===== src/rtl/protocol_framer_pkg.sv =====
// protocol_framer_pkg: shared constants and types for the protocol framer.
//   - default SOF/ON/OFF codes and switch threshold
//   - FSM state encoding (3 bits: IDLE=0, SOF=1, CH=2, CKSUM=3, DONE=4)
//   - SOF clamp value and helper that keeps 8'hFF out of the payload
package protocol_framer_pkg;

  localparam logic [7:0] DEF_SOF_BYTE  = 8'hFF;
  localparam logic [7:0] DEF_ON_CODE   = 8'h01;
  localparam logic [7:0] DEF_OFF_CODE  = 8'h02;
  localparam logic [7:0] DEF_SW_THRESH = 8'd20;
  localparam logic [7:0] CLAMP_BYTE    = 8'hFE;

  typedef enum logic [2:0] {
    ST_IDLE  = 3'd0,
    ST_SOF   = 3'd1,
    ST_CH    = 3'd2,
    ST_CKSUM = 3'd3,
    ST_DONE  = 3'd4
  } state_t;

  function automatic logic [7:0] clamp_sof(input logic [7:0] b);
    return (b == 8'hFF) ? CLAMP_BYTE : b;
  endfunction

endpackage


===== src/rtl/protocol_framer_encode.sv =====
// protocol_encode: combinational channel byte encoder.
//   d   : channel value
//   s   : switch state for the channel
//   enc : ON/OFF code when d < SW_THRESH, else d with 8'hFF clamped to 8'hFE
module protocol_encode
  import protocol_framer_pkg::*;
#(
  parameter logic [7:0] SW_THRESH = DEF_SW_THRESH,
  parameter logic [7:0] ON_CODE   = DEF_ON_CODE,
  parameter logic [7:0] OFF_CODE  = DEF_OFF_CODE
) (
  input  logic [7:0] d,
  input  logic       s,
  output logic [7:0] enc
);

  always_comb begin
    if (d < SW_THRESH) enc = s ? ON_CODE : OFF_CODE;
    else               enc = clamp_sof(d);
  end

endmodule


===== src/rtl/protocol_framer.sv =====
// protocol_framer: builds SOF + N_CH encoded channel bytes (+ optional XOR
// checksum) and streams them over a valid/ready byte interface.
//   clk, reset(async, active low)
//   start            : frame request (ignored unless idle)
//   ch_data, ch_sig  : channel values / switch bits, snapshotted on start
//   tx_valid/tx_data : byte output, held stable until tx_ready
//   tx_ready         : sink accepts byte
//   busy             : frame in progress
//   frame_done       : one-cycle pulse after the last byte is accepted
// Optional checksum byte enabled with macro PROTOCOL_CKSUM_EN.
module protocol_framer
  import protocol_framer_pkg::*;
#(
  parameter int         N_CH      = 4,
  parameter logic [7:0] SW_THRESH = DEF_SW_THRESH,
  parameter logic [7:0] SOF_BYTE  = DEF_SOF_BYTE,
  parameter logic [7:0] ON_CODE   = DEF_ON_CODE,
  parameter logic [7:0] OFF_CODE  = DEF_OFF_CODE
) (
  input  logic              clk,
  input  logic              reset,
  input  logic              start,
  input  logic [8*N_CH-1:0] ch_data,
  input  logic [N_CH-1:0]   ch_sig,
  input  logic              tx_ready,
  output logic              tx_valid,
  output logic [7:0]        tx_data,
  output logic              busy,
  output logic              frame_done
);

  localparam int            IW   = (N_CH > 1) ? $clog2(N_CH) : 1;
  localparam logic [IW-1:0] LAST = IW'(N_CH - 1);

  state_t                 state;
  logic [IW-1:0]          idx, sel;
  logic [N_CH-1:0][7:0]   snap_data;
  logic [N_CH-1:0]        snap_sig;
  logic [7:0]             enc;

  // The encoder looks one byte ahead: it produces the byte that follows
  // the one currently on tx_data, so the output register can load it on
  // the transfer edge and keep back-to-back throughput.
  always_comb begin
    sel = '0;
    if (state == ST_CH && idx != LAST) sel = idx + IW'(1);
  end

  protocol_encode #(
    .SW_THRESH (SW_THRESH),
    .ON_CODE   (ON_CODE),
    .OFF_CODE  (OFF_CODE)
  ) u_enc (
    .d   (snap_data[sel]),
    .s   (snap_sig[sel]),
    .enc (enc)
  );

`ifdef PROTOCOL_CKSUM_EN
  logic [7:0] cksum, cksum_nxt;
  assign cksum_nxt = cksum ^ tx_data;
`endif

  always_ff @(posedge clk or negedge reset) begin
    if (!reset) begin
      state      <= ST_IDLE;
      idx        <= '0;
      snap_data  <= '0;
      snap_sig   <= '0;
      tx_valid   <= 1'b0;
      tx_data    <= 8'h00;
      busy       <= 1'b0;
      frame_done <= 1'b0;
`ifdef PROTOCOL_CKSUM_EN
      cksum      <= 8'h00;
`endif
    end else begin
      frame_done <= 1'b0;
      case (state)
        ST_IDLE: if (start) begin
          snap_data <= ch_data;
          snap_sig  <= ch_sig;
          idx       <= '0;
`ifdef PROTOCOL_CKSUM_EN
          cksum     <= 8'h00;
`endif
          state     <= ST_SOF;
        end
        // First SOF cycle presents the marker; afterwards wait for the sink.
        ST_SOF: begin
          if (!tx_valid) begin
            tx_valid <= 1'b1;
            tx_data  <= SOF_BYTE;
            busy     <= 1'b1;
          end else if (tx_ready) begin
            tx_data <= enc;
            idx     <= '0;
            state   <= ST_CH;
          end
        end
        ST_CH: if (tx_ready) begin
`ifdef PROTOCOL_CKSUM_EN
          cksum <= cksum_nxt;
`endif
          if (idx == LAST) begin
`ifdef PROTOCOL_CKSUM_EN
            tx_data <= clamp_sof(cksum_nxt);
            state   <= ST_CKSUM;
`else
            tx_valid   <= 1'b0;
            frame_done <= 1'b1;
            state      <= ST_DONE;
`endif
          end else begin
            idx     <= idx + IW'(1);
            tx_data <= enc;
          end
        end
`ifdef PROTOCOL_CKSUM_EN
        ST_CKSUM: if (tx_ready) begin
          tx_valid   <= 1'b0;
          frame_done <= 1'b1;
          state      <= ST_DONE;
        end
`endif
        ST_DONE: begin
          busy  <= 1'b0;
          state <= ST_IDLE;
        end
        default: state <= ST_IDLE;
      endcase
    end
  end

endmodule

===== config.mk =====
export PLATFORM = asap7
export DESIGN_NAME = protocol_framer
export DESIGN_NICKNAME = d
export VERILOG_FILES = /design/src/rtl/protocol_framer_pkg.sv /design/src/rtl/protocol_framer_encode.sv /design/src/rtl/protocol_framer.sv
export SDC_FILE = /design/constraint.sdc
export NUM_CORES = 1
export LEC_CHECK = 0
export BUFFER_PORTS_ARGS = -buffer_cell BUFx2_ASAP7_75t_R
export CORE_MARGIN = 1.2
export CORE_UTILIZATION = 51
export CORNER = BC
export DETAILED_ROUTE_END_ITERATION = 6
export PLACE_DENSITY = 0.73
export SETUP_SLACK_MARGIN = 30.0
export SKIP_LAST_GASP = 1
export SLEW_MARGIN = 25
export SYNTH_ARGS = -nofsm -noshare
export SYNTH_HDL_FRONTEND = slang
export SYNTH_SLANG_ARGS = --single-unit

===== constraint.sdc =====
# times in ps, capacitances in fF
create_clock -name clk -period 210 [get_ports clk]
set_input_delay 52.5 -clock clk [delete_from_list [all_inputs] [get_ports clk]]
set_output_delay 52.5 -clock clk [all_outputs]
set_load 10 [all_outputs]

== Word-level counts from Yosys, hierarchy flattened ==
Cells that the tools add are included.
Storage, ports and cells
  register bits after elaboration: 52
  bits of input ports: 40
  logic and storage cells: 72
  RAM bits: 0
  memories kept: 0
  output and inout bits: 11
  bits in latches: 0
  memory bits (read-only): 0
Cells by class
  div/mod/pow operators: 0
  bitwise operators: 0
  eq/ne operators: 14
  mux-type cells: 33
  $mul: 0
  reductions and logical operators: 11
  $lt $le $gt $ge: 2
  shifts and indexed selects: 0
  add/subtract/negate cells: 1
Operator list (count)
  8-bit two-way mux: 7
  8-bit binary-select mux with 2-bit select: 1
  8-bit one-hot mux with 2 select lines: 1
  3-bit two-way mux: 5
  2-bit two-way mux: 7
  2-bit != test (second input constant): 7
  3-bit one-hot mux with 3 select lines: 1
  8-bit equality test (second input constant): 1
  8-bit by 5-bit < comparator with 1-bit output (second input constant): 1
  1-bit two-way mux: 7
  2-bit one-hot mux with 3 select lines: 1
  6-bit AND reduction: 1
  5-bit AND reduction: 1
  1-bit one-hot mux with 2 select lines: 2
  2-bit AND reduction: 2
  4-bit AND reduction: 1
  2-bit nonzero test: 2
  3-bit by 1-bit equality test with 1-bit output (second input constant): 1
  3-bit by 2-bit equality test with 1-bit output (second input constant): 1
  3-bit equality test (second input constant): 1
  3-bit logical NOT: 1
  2-bit by 3-bit < comparator with 1-bit output (second input constant): 1
  3-bit != test (second input constant): 1
  3-bit AND reduction: 1
  6 further kinds: 6

== Logic depth before layout (Yosys ltp) ==
Gate-level depths: netlist of the first run.
  word-level depth: 11
  gate-level depth with buffers: 9
  gate-level depth less buffers: 7

== Hierarchy ==
A second synthesis of the first run with hierarchy kept.
Unflattened totals
  cell total of the unflattened synthesis: 277
  area, all modules: 41.888 um2
Modules (own cells, without submodules)
  protocol_framer: times used 1, cells each 259, seq. area each 19.712 um2, area an instance 40.095 um2
  protocol_encode: times used 1, cells each 18, seq. area each 0.000 um2, area an instance 1.793 um2

== Least setup slack after synthesis of the first run ==
No wires, ideal clock.
  kind: register -> register
  start point: register idx[0]
  end point: register tx_data[1]
  buffers on the path: 0
  data arrival time: 225.5 ps
  period minus slack after synthesis: 240.3 ps
  library setup time: 14.8 ps
  stages on the path, launching flop included: 8
  data required time: 195.2 ps
  setup slack: -30.3 ps
  cell sequence: DFFASRHQNx1 > INVx1 > OR5x1 > OAI22x1 > AO21x1 > AO211x2 > OR3x1 > OA211x2
Between the ends
  cells in the longest elaborated chain, start to end: 11
  elaborated cells on any way between the ends: 21
  those cells by class: add/sub (1); order compare (1); eq/ne (4); mux (13); reduce/logical (2)
Ends and longest elaborated chain
  start, declared: RTL line protocol_framer.sv:36  | logic [IW-1:0] idx, sel;
  start signal, assigned: RTL line protocol_framer.sv:115  | idx <= idx + IW'(1);
  branches (longest 11 deep; another with 8-bit by 5-bit < comparator with 1-bit output)
  end signal, assigned: RTL line protocol_framer.sv:96  | tx_data <= enc;
  end signal, assigned: RTL line protocol_framer.sv:116  | tx_data <= enc;
  end, declared: RTL line protocol_framer.sv:27  | output logic [7:0] tx_data,
Several ways; the timed one is not identified. The select of a mux whose other input is x is not followed.
A chain may end at the register's enable or synchronous reset.

== Worst setup path in the final report of the first run ==
  start point: register idx[1]
  end point: register tx_data[1]
Same word-level chain as after synthesis.

==> results of run 1 <==
==> stage by stage <==
stage | utilization | setup TNS, ps | std cells | cell area [um2] | hold slack (ps)
after detailed placement | 0.660 | -48.0 | 460 | 49.8 | 38.6
after CTS | 0.697 | -53.2 | 485 | 52.7 | 7.92
after global placement | 0.660 | -34.5 | 460 | 49.8 | 38.5
after global routing | 0.763 | -93.8 | 506 | 57.7 | 5.56
final | 0.763 | -67.3 | 506 | 57.7 | 7.28
after floorplan | - | -29.4 | 322 | 42.2 | 35.6
==> logic make-up after synthesis <==
group           count (synthesis)  synth area share
compound gates                 89             0.241
simple gates                   87             0.198
flops                          52             0.498
buf+inv                        42            0.0619
other cells                     1           0.00111
==> final cells by class <==
class,instances,share of cell area
multi-input combinational,176,0.335
timing repair inverter,1,0.00126
inverter,28,0.0223
timing repair buffer,125,0.215
clock inverter,2,0.00303
tie,52,0.0394
tap,64,0.0324
clock buffer,6,0.00936
sequential,52,0.342
==> layout by cell type (no fill, tap or decap), types with 2 or more instances in the layout <==
cell	count
OAI21x1	3
BUFx3	58
OR4x1	4
BUFx6f	19
AOI211x1	4
AND3x1	8
BUFx4f	3
AOI22x1	2
OA21x2	14
OR2x2	4
OR3x1	4
NOR2x1	13
TIEHIx1	52
INVx4	3
AO21x2	2
INVx1	26
AO21x1	40
NAND2x2	2
NAND2x1	9
OA211x2	2
BUFx2	45
NOR2x2	31
AO32x1	3
OAI22x1	4
DFFASRHQNx1	52
AO22x1	2
AOI21x1	11
AND2x2	7
BUFx12f	5
==> routing by layer <==
layer | vias to the layer above | routed length, um | GRT usage
M1 | 1199 | - | -
M2 | 1648 | 277 | 0.165
M3 | 180 | 458 | 0.163
M4 | 33 | 82 | 0.0268
M5 | 0 | 34 | 0.0254
M6 | 0 | 0 | 0
M7 | - | 0 | 0
==> repair_timing <==
action	in CTS	in global routing
setup endpoints to repair	40	56
setup buffers	16	14
gates cloned	1	7
gates resized for setup	18	69
pin swaps	3	14
==> cell usage after synthesis <==
cell	n
AND5x1	1
AOI211x1	4
NOR2x1	44
AO221x1	1
AO22x1	2
BUFx2	10
BUFx4f	1
AO211x2	1
OR3x1	4
AND3x1	9
NAND3x1	1
AND2x2	7
OAI22x1	4
OR5x1	1
AOI21x1	11
INVx1	28
OA21x2	14
BUFx6f	2
AND4x1	1
OAI21x1	3
AO32x1	3
DFFASRHQNx1	52
OR2x2	4
BUFx3	1
AO21x1	42
TIEHIx1	1
AOI22x1	2
NAND2x1	11
OA211x2	2
OR4x1	4
==> registers in the layout, indices dropped and copies added, names as in the netlist <==
name	count
state	3
idx	2
snap_data	32
tx_data	8
tx_valid	1
frame_done	1
busy	1
snap_sig	4
==> power breakdown <==
group / internal, mW / switching [mW]
combinational: 0.856 / 0.754
clock: 0.0610 / 0.121
sequential: 0.614 / 0.191
==> worst paths after layout <==
kind	from	endpoint	slack, ps	depth (start not counted)
max	idx[1]	tx_data[1]	-15	8
min	reset	snap_sig[0]	7	1
max reg2reg	idx[1]	tx_data[1]	-15	8
min reg2reg	tx_data[5]	tx_data[5]	49	2
max in group asynchronous	reset	snap_data[14]	150	2
min in group clk	ch_data[9]	snap_data[9]	15	2
==> worst max-delay path, delay by kind of cell (launching register included) <==
kind	cells	cell delay (ps)
AND/OR/NAND/NOR	5	102
buffers and inverters	1	18
flip-flops	1	51
AO/OA/AOI/OAI	2	48
==> flow_metrics.tcl, run 1 <==
set metrics [dict create \
    grt_max_degree 24 \
    multi_input_area_um2 19.3 \
    n_fill_cell 361 \
    grt_pass1_vias 2840 \
    dieArea_um2 126 \
    synth-seq-area-share 0.498 \
    routabilityCongestion 0.548 \
    cts.sinks 52 \
    timing.final.ws_setup_ps -15.2 \
    violations "setup timing" \
    cp_cell_sequence "OR2x2, AND4x1, BUFx6f, NOR2x2, OR4x1, AO211x2, OR3x1, OA211x2" \
    slew_headroom 0.843 \
    vdd_ir_drop_max_uv 11400 \
    ctsHoldBuffers 0 \
    hold_viol 0 \
    grt_pass1_wl_mm 1.27 \
    netlist_area_um2 39.6 \
    synth_cell_type_count 30 \
    drv_slew 0 \
    netlist.area_leader.share 0.498 \
    drc 0 \
    tritoncts "built" \
    die_h_um 11.2 \
    cp_slowest_cell "DFFASRHQNx1" \
    power_density_mw_per_mm2 45100 \
    coreArea_um2 75.6 \
    final_nets 481 \
    io_buffers 50 \
    drive_above_1_share 0.452 \
    cts_max_path_buffers 2 \
    cp_data_arrival_time_ps 266 \
    min_period_over_period 1.07 \
    tightest_slew_ps 50.4 \
    root_buffer "BUFx2" \
    pre_cts_ws_ps -11.3 \
    yosysTopAreaCell "DFFASRHQNx1" \
    antennaDiodeCount 0 \
    layout.area.seq_um2 19.7 \
    ant_nets 0 \
    clkLatencyLatePin_ps 45 \
    routedWlPerCell_um 1.69 \
    grt_usage 0.0781 \
    row_count 32 \
    cp-start-kind "flop" \
    hp-class "input port to async pin" \
    syn_area_per_cell_um2 0.146 \
    critPathKind "flop to flop" \
    clk_pin_slew_ps 37 \
    syn_inst 271 \
    drt-initial-drc-count 102 \
    synth_area_leaders "DFFASRHQNx1 (50%), NOR2x1 (9.7%), AO21x1 (9.3%)" \
    synth-seq-cells 52 \
    rsz0062_at_grt "true" \
    status "finished with violations" \
    power_mw 2.60 \
    routed-via-count 3060 \
    max_freq_ghz 4.44 \
    area_growth_pct 45.8 \
    end_kind "flop" \
    finalSetupViolCount 5 \
    overflow 0 \
    layout_min_cycle_time_ps 225 \
    maxCapViolCount 0 \
    dp_hpwl_um 622 \
    critPathMaxStageDelay_ps 51 \
    required_ps 251 \
    die_w_um 11.2 \
    initial_core_util 0.523 \
    htreeDepth 2 \
    leakage_nw 31.4 \
    cts-buffers-inserted 5 \
    fin_skew_ps 5.39 \
    wl_um 853 \
    drt-vias-per-instance 6.05 \
    cp_max_fo 7 \
    ys_warn_count 1 \
    ios 51 \
    drt_pre_antenna_iters 4 \
]
No activity file was read; power rests on OpenSTA's default activity.
==> inputs of run 2 (changes only) <==
Settings changed: ABC_AREA set to 1, CORE_UTILIZATION 51 to 52, PLACE_DENSITY 0.73 to 0.74, REMOVE_ABC_BUFFERS set to 1.
==> run 2 against run 1 <==
Net effect: the flow still finishes with violations (setup timing); clock skew is 0.63 ps lower; synthesized cell count increased by 12%; hold slack improved by 11 ps; worst setup slack got worse by 13 ps; utilization up 1.1 points; wire length grew 12%; cell area up 9.7%; combinational power rose by 27%; register-to-register slack lost 13 ps; via count increased by 9.9%; sequential cell count is the same.
==> flow_metrics.tcl, run 2 <==
set metrics [dict create \
    coreArea_um2 81.8 \
    yosysTopAreaCell "DFFASRHQNx1" \
    die_h_um 11.7 \
    htreeDepth 2 \
    syn_area_per_cell_um2 0.147 \
    hold_viol 0 \
    largest_register_ffs 32 \
    cp_max_fo 6 \
    fin_util 0.774 \
    clk_pin_slew_ps 34 \
    ys.flop_type "DFFASRHQNx1" \
    hp-class "input port to async pin" \
    n_fill_cell 398 \
    cts.sinks 52 \
    synth-seq-cells 52 \
    setup_tns_ps -140 \
    end_kind "flop" \
    synth_cell_type_count 28 \
    critPathKind "flop to flop" \
    cp-start-kind "flop" \
    routedWlPerCell_um 1.77 \
    antennaDiodeCount 0 \
    netlist_top_cells_count "DFFASRHQNx1 (52), NAND2x1 (51), OA21x2 (32), INVx1 (28), NOR2x1 (26)" \
    power_mw 3.04 \
    grt_pass1_wl_mm 1.50 \
    violations "setup timing" \
    finalSetupViolCount 6 \
    required_ps 239 \
    grt_max_degree 53 \
    final_nets 514 \
    die_w_um 11.7 \
    netlist_area_um2 44.6 \
    max_freq_ghz 4.19 \
    layout.area.seq_um2 19.7 \
    dp_hpwl_um 621 \
    dieArea_um2 136 \
    synth-seq-area-share 0.442 \
    wl_um 956 \
    power_density_mw_per_mm2 48100 \
    routabilityCongestion 0.570 \
    area_growth_pct 41.7 \
    tightest_slew_ps 82.9 \
    r2r_slack_ps -29 \
    largest-register "snap_data" \
    layout_min_cycle_time_ps 239 \
    cts-buffers-inserted 5 \
    grt_usage 0.0844 \
    netlist.area_leader.share 0.442 \
    synth_area_leaders "DFFASRHQNx1 (44%), NAND2x1 (10%), OA21x2 (7.3%)" \
    layout_common_cells "DFFASRHQNx1 (52), TIEHIx1 (52), BUFx3 (49)" \
    ios 51 \
    leakage_nw 38.8 \
    status "finished with violations" \
    yosysMostFrequentCell "DFFASRHQNx1" \
    syn_inst 304 \
    timing.final.ws_setup_ps -28.6 \
    initial_core_util 0.546 \
    fin_skew_ps 4.76 \
    io_buffers 50 \
    top_regs "snap_data x32, tx_data x8, snap_sig x4" \
    maxCapViolCount 0 \
    rsz0062_at_grt "true" \
    cp_data_arrival_time_ps 268 \
    vdd_ir_drop_max_uv 15200 \
    clkLatencyLatePin_ps 43 \
    ant_nets 0 \
    root_buffer "BUFx2" \
    min_period_over_period 1.14 \
    row_count 33 \
    multi_input_area_um2 24.0 \
    grt_pass1_vias 3214 \
    drt-vias-per-instance 6.23 \
    slew_headroom 0.741 \
    drt-initial-drc-count 67 \
    cts_max_path_buffers 2 \
    drc 0 \
    ys_warn_count 1 \
    tritoncts "built" \
    routed-via-count 3363 \
    ys_async_sr_fraction 1.00 \
    overflow 0 \
    drv_slew 0 \
    drive_above_1_share 0.494 \
    drt_pre_antenna_iters 4 \
]
[run 2: cell count changes after synthesis, moves of 9 or more]
cell / previous run / this run
AO21x1: 42 / 16
OAI21x1: 3 / 14
NOR2x1: 44 / 26
OA21x2: 14 / 32
NAND2x1: 11 / 51
NAND2x2: 0 / 9
[run 2: metal layers]
metal  GRT usage  vias to the layer above  wire (um)
M1             -                     1266          -
M2         0.193                     1869        331
M3         0.171                      194        489
M4        0.0197                       32         98
M5        0.0291                        2         36
M6             0                        0          0
M7             0                        -          0
[run 2: path summary, 6_finish.rpt]
path / start / end / cells after the start
setup / recovery: state[2] / tx_data[3] / 11
hold / removal: reset / tx_valid / 2
setup reg to reg: state[2] / tx_data[3] / 11
hold reg to reg: snap_sig[1] / snap_sig[1] / 2
max in group asynchronous: reset / snap_data[20] / 2
min in group clk: ch_data[0] / snap_data[0] / 2
[run 2: critical path, stage by stage (launching register included)]
cell and delay [ps]:
DFFASRHQNx1 59, NAND2x2 19, NOR2x2 20, NAND2x1 21, NOR2x1 12, NOR2x1 13
INVx2 8, NAND2x2 11, OAI21x1 19, NAND2x2 18, NAND2x1 10, AOI22x1 11
[run 2: power breakdown]
part	switching [mW]	internal [mW]
clock	0.115	0.0756
combinational	1.04	1.01
sequential	0.180	0.622
[run 2: logic make-up after synthesis]
| group | after synthesis | synth area share |
|---|---|---|
| AND/OR/NAND/NOR | 120 | 0.283 |
| other | 1 | 0.000980 |
| flip-flops | 52 | 0.442 |
| buffers and inverters | 45 | 0.0666 |
| AO/OA/AOI/OAI | 86 | 0.208 |
[run 2: layout make-up]
class,instances,area share
clock buffers,7,0.0113
inverters,33,0.0258
multi-input cells,207,0.379
flip-flops and latches,52,0.312
well taps,66,0.0304
tie cells,52,0.0359
repair buffers,123,0.206
[run 2: stage by stage]
stage          setup WS [ps]  std cells  hold slack [ps]  instance area (um2)
2_1_floorplan           -114        343             35.6                 45.5
3_3_place_gp           -20.5        493             39.5                 54.4
3_5_place_dp           -24.5        493             39.7                 54.4
4_1_cts                -24.7        530             20.8                 60.5
5_1_grt                -35.4        540             17.6                 63.3
6_report               -28.6        540             18.2                 63.3
[run 2: repair_timing]
item / 4_1_cts / 5_1_grt
gates resized for setup: 57 / 44
endpoints found under the setup margin: 53 / 57
pin swaps: 20 / 11
hold buffers: 0 / 0
setup buffers: 20 / 9
gates cloned: 10 / 1
==> inputs of run 3 (changes only) <==
Settings changed: CORE_UTILIZATION 52 to 60, PLACE_DENSITY 0.74 to 0.8.
Clock period 210 ps to 290 ps, I/O delays scaled along.
==> run 3 against run 2 <==
Net effect: the flow now finishes without violations; critical endpoint is now tx_data[2]; cell area is 15% lower; clock power is 25% lower; cell count shrank 11%; utilization is 2.4 points lower; die area fell by 11%.
==> flow_metrics.tcl, run 3 (synthesis results as in run 2) <==
set metrics [dict create \
    status "complete, no violations" \
    drv_slew 0 \
    cts-buffers-inserted 5 \
    required_ps 320 \
    drt-vias-per-instance 6.22 \
    vdd_ir_drop_max_uv 6520 \
    cts.sinks 52 \
    finalSetupViolCount 0 \
    antennaDiodeCount 0 \
    rr_startpoint "state[0]" \
    cp_slowest_cell "DFFASRHQNx1" \
    die_w_um 11.0 \
    n_fill_cell 386 \
    dp.cells 460 \
    final_nets 459 \
    ant_nets 0 \
    cp_max_fo 9 \
    fin_area_um2 53.5 \
    cts_max_path_buffers 2 \
    dp_hpwl_um 601 \
    largest-register "snap_data" \
    cp-start-kind "flop" \
    power_density_mw_per_mm2 33100 \
    root_buffer "BUFx2" \
    drt_pre_antenna_iters 3 \
    layout_common_cells "BUFx2 (55), DFFASRHQNx1 (52), TIEHIx1 (52)" \
    grt_pass1_wl_mm 1.36 \
    hp-class "input port to flop" \
    clkLatencyLatePin_ps 44 \
    htreeDepth 2 \
    instances_no_fill 482 \
    drc 0 \
    row_count 31 \
    layout_min_cycle_time_ps 250 \
    hold_depth 2 \
    overflow 0 \
    max_freq_ghz 4.00 \
    largest_register_ffs 32 \
    place_area_um2 51.4 \
    tightest_slew_ps 176 \
    clk_pin_slew_ps 35 \
    end_kind "flop" \
    critPathTopFamily "simple AND/OR/NAND/NOR gates" \
    grt_pass1_vias 2899 \
    power_mw 1.77 \
    maxCapViolCount 0 \
    grt_max_degree 53 \
    top_regs "snap_data x32, tx_data x8, snap_sig x4" \
    rsz0062_at_grt "false" \
    area_growth_pct 19.9 \
    cp_cell_sequence "BUFx3, NAND3x2, NOR2x2, BUFx6f, NOR2x2, OAI21x1, NAND2x2, OAI21x1, NAND2x2, NAND2x1, AOI22x1" \
    ios 51 \
    pre_cts_ws_ps 21.3 \
    dieArea_um2 122 \
    io_buffers 50 \
    grt_usage 0.0846 \
    die_h_um 11.0 \
    routedWlPerCell_um 1.67 \
    r2r_slack_ps 40 \
    routed-via-count 2997 \
    timing.final.ws_setup_ps 40.2 \
    final_common_cell "BUFx2" \
    leakage_nw 27.2 \
    crit_buf_inv 2 \
    setup_tns_ps 0 \
    holdPathEnd "snap_data[29]" \
    critPathKind "flop to flop" \
    whs_ps 39.2 \
    cp_data_arrival_time_ps 280 \
    fin_skew_ps 3.74 \
    wl_um 803 \
    tritoncts "built" \
    fin_util 0.749 \
    reg2regPathDepth 11 \
    hold_path_startpoint "ch_data[29]" \
    r2r_end "tx_data[2]" \
    slew_headroom 0.449 \
    routabilityCongestion 0.543 \
    initial_core_util 0.625 \
    drt-initial-drc-count 85 \
    critPathMaxStageDelay_ps 50 \
    hold_viol 0 \
    min_period_over_period 0.861 \
    drive_above_1_share 0.343 \
    coreArea_um2 71.4 \
]
run 3: changes by cell type in the layout (fill, tap and decap cells not counted), moves of 2 or more:
cell     delta
NAND2x2    -31
BUFx12f     -8
BUFx6f     -23
BUFx3      -32
INVx2       -2
INVx1       +3
BUFx2      +10
BUFx8       -2
NAND2x1    +30
run 3: cell type report:
class,instances,area [um2],share of cell area
Inverter,33,1.57,0.0294
Timing Repair Buffer,69,5.42,0.101
Clock buffer,6,0.598,0.0112
Clock inverter,2,0.160,0.00300
Tap cell,62,1.81,0.0338
Multi-Input combinational cell,206,22.0,0.411
Tie cell,52,2.27,0.0425
Sequential cell,52,19.7,0.368
run 3: metal layers:
layer	up-vias	track usage	wire [um]	share of wire
M1	1156	-	-	-
M2	1641	0.187	290	0.36
M3	174	0.173	406	0.51
M4	26	0.0324	81	0.10
M5	0	0.0213	24	0.030
M6	0	0	0	0
M7	-	0	0	0
run 3: worst max-delay path by stage:
| stage | depth (start not counted) | start | slack, ps | end |
|---|---|---|---|---|
| final | 11 | state[0] | 40 | tx_data[2] |
| after global routing | 11 | state[0] | 32 | tx_data[2] |
| after CTS | 12 | state[2] | 36 | tx_data[2] |
| after detailed placement | 11 | state[2] | 21 | tx_data[0] |
| after global placement | 11 | state[2] | 28 | tx_data[1] |
| after floorplan | 4 | state[0] | -34 | snap_data[0] |
run 3: power breakdown:
part | total, mW | switching (mW) | internal [mW]
registers | 0.560 | 0.109 | 0.451
logic | 1.07 | 0.637 | 0.433
clock network | 0.142 | 0.0899 | 0.0519
run 3: what timing repair did:
action,in CTS,in global routing
resized for setup,0,0
setup buffers,11,3
hold buffers,0,0
pin swaps,2,1
hold endpoints to repair,0,0
endpoints found under the setup margin,5,5
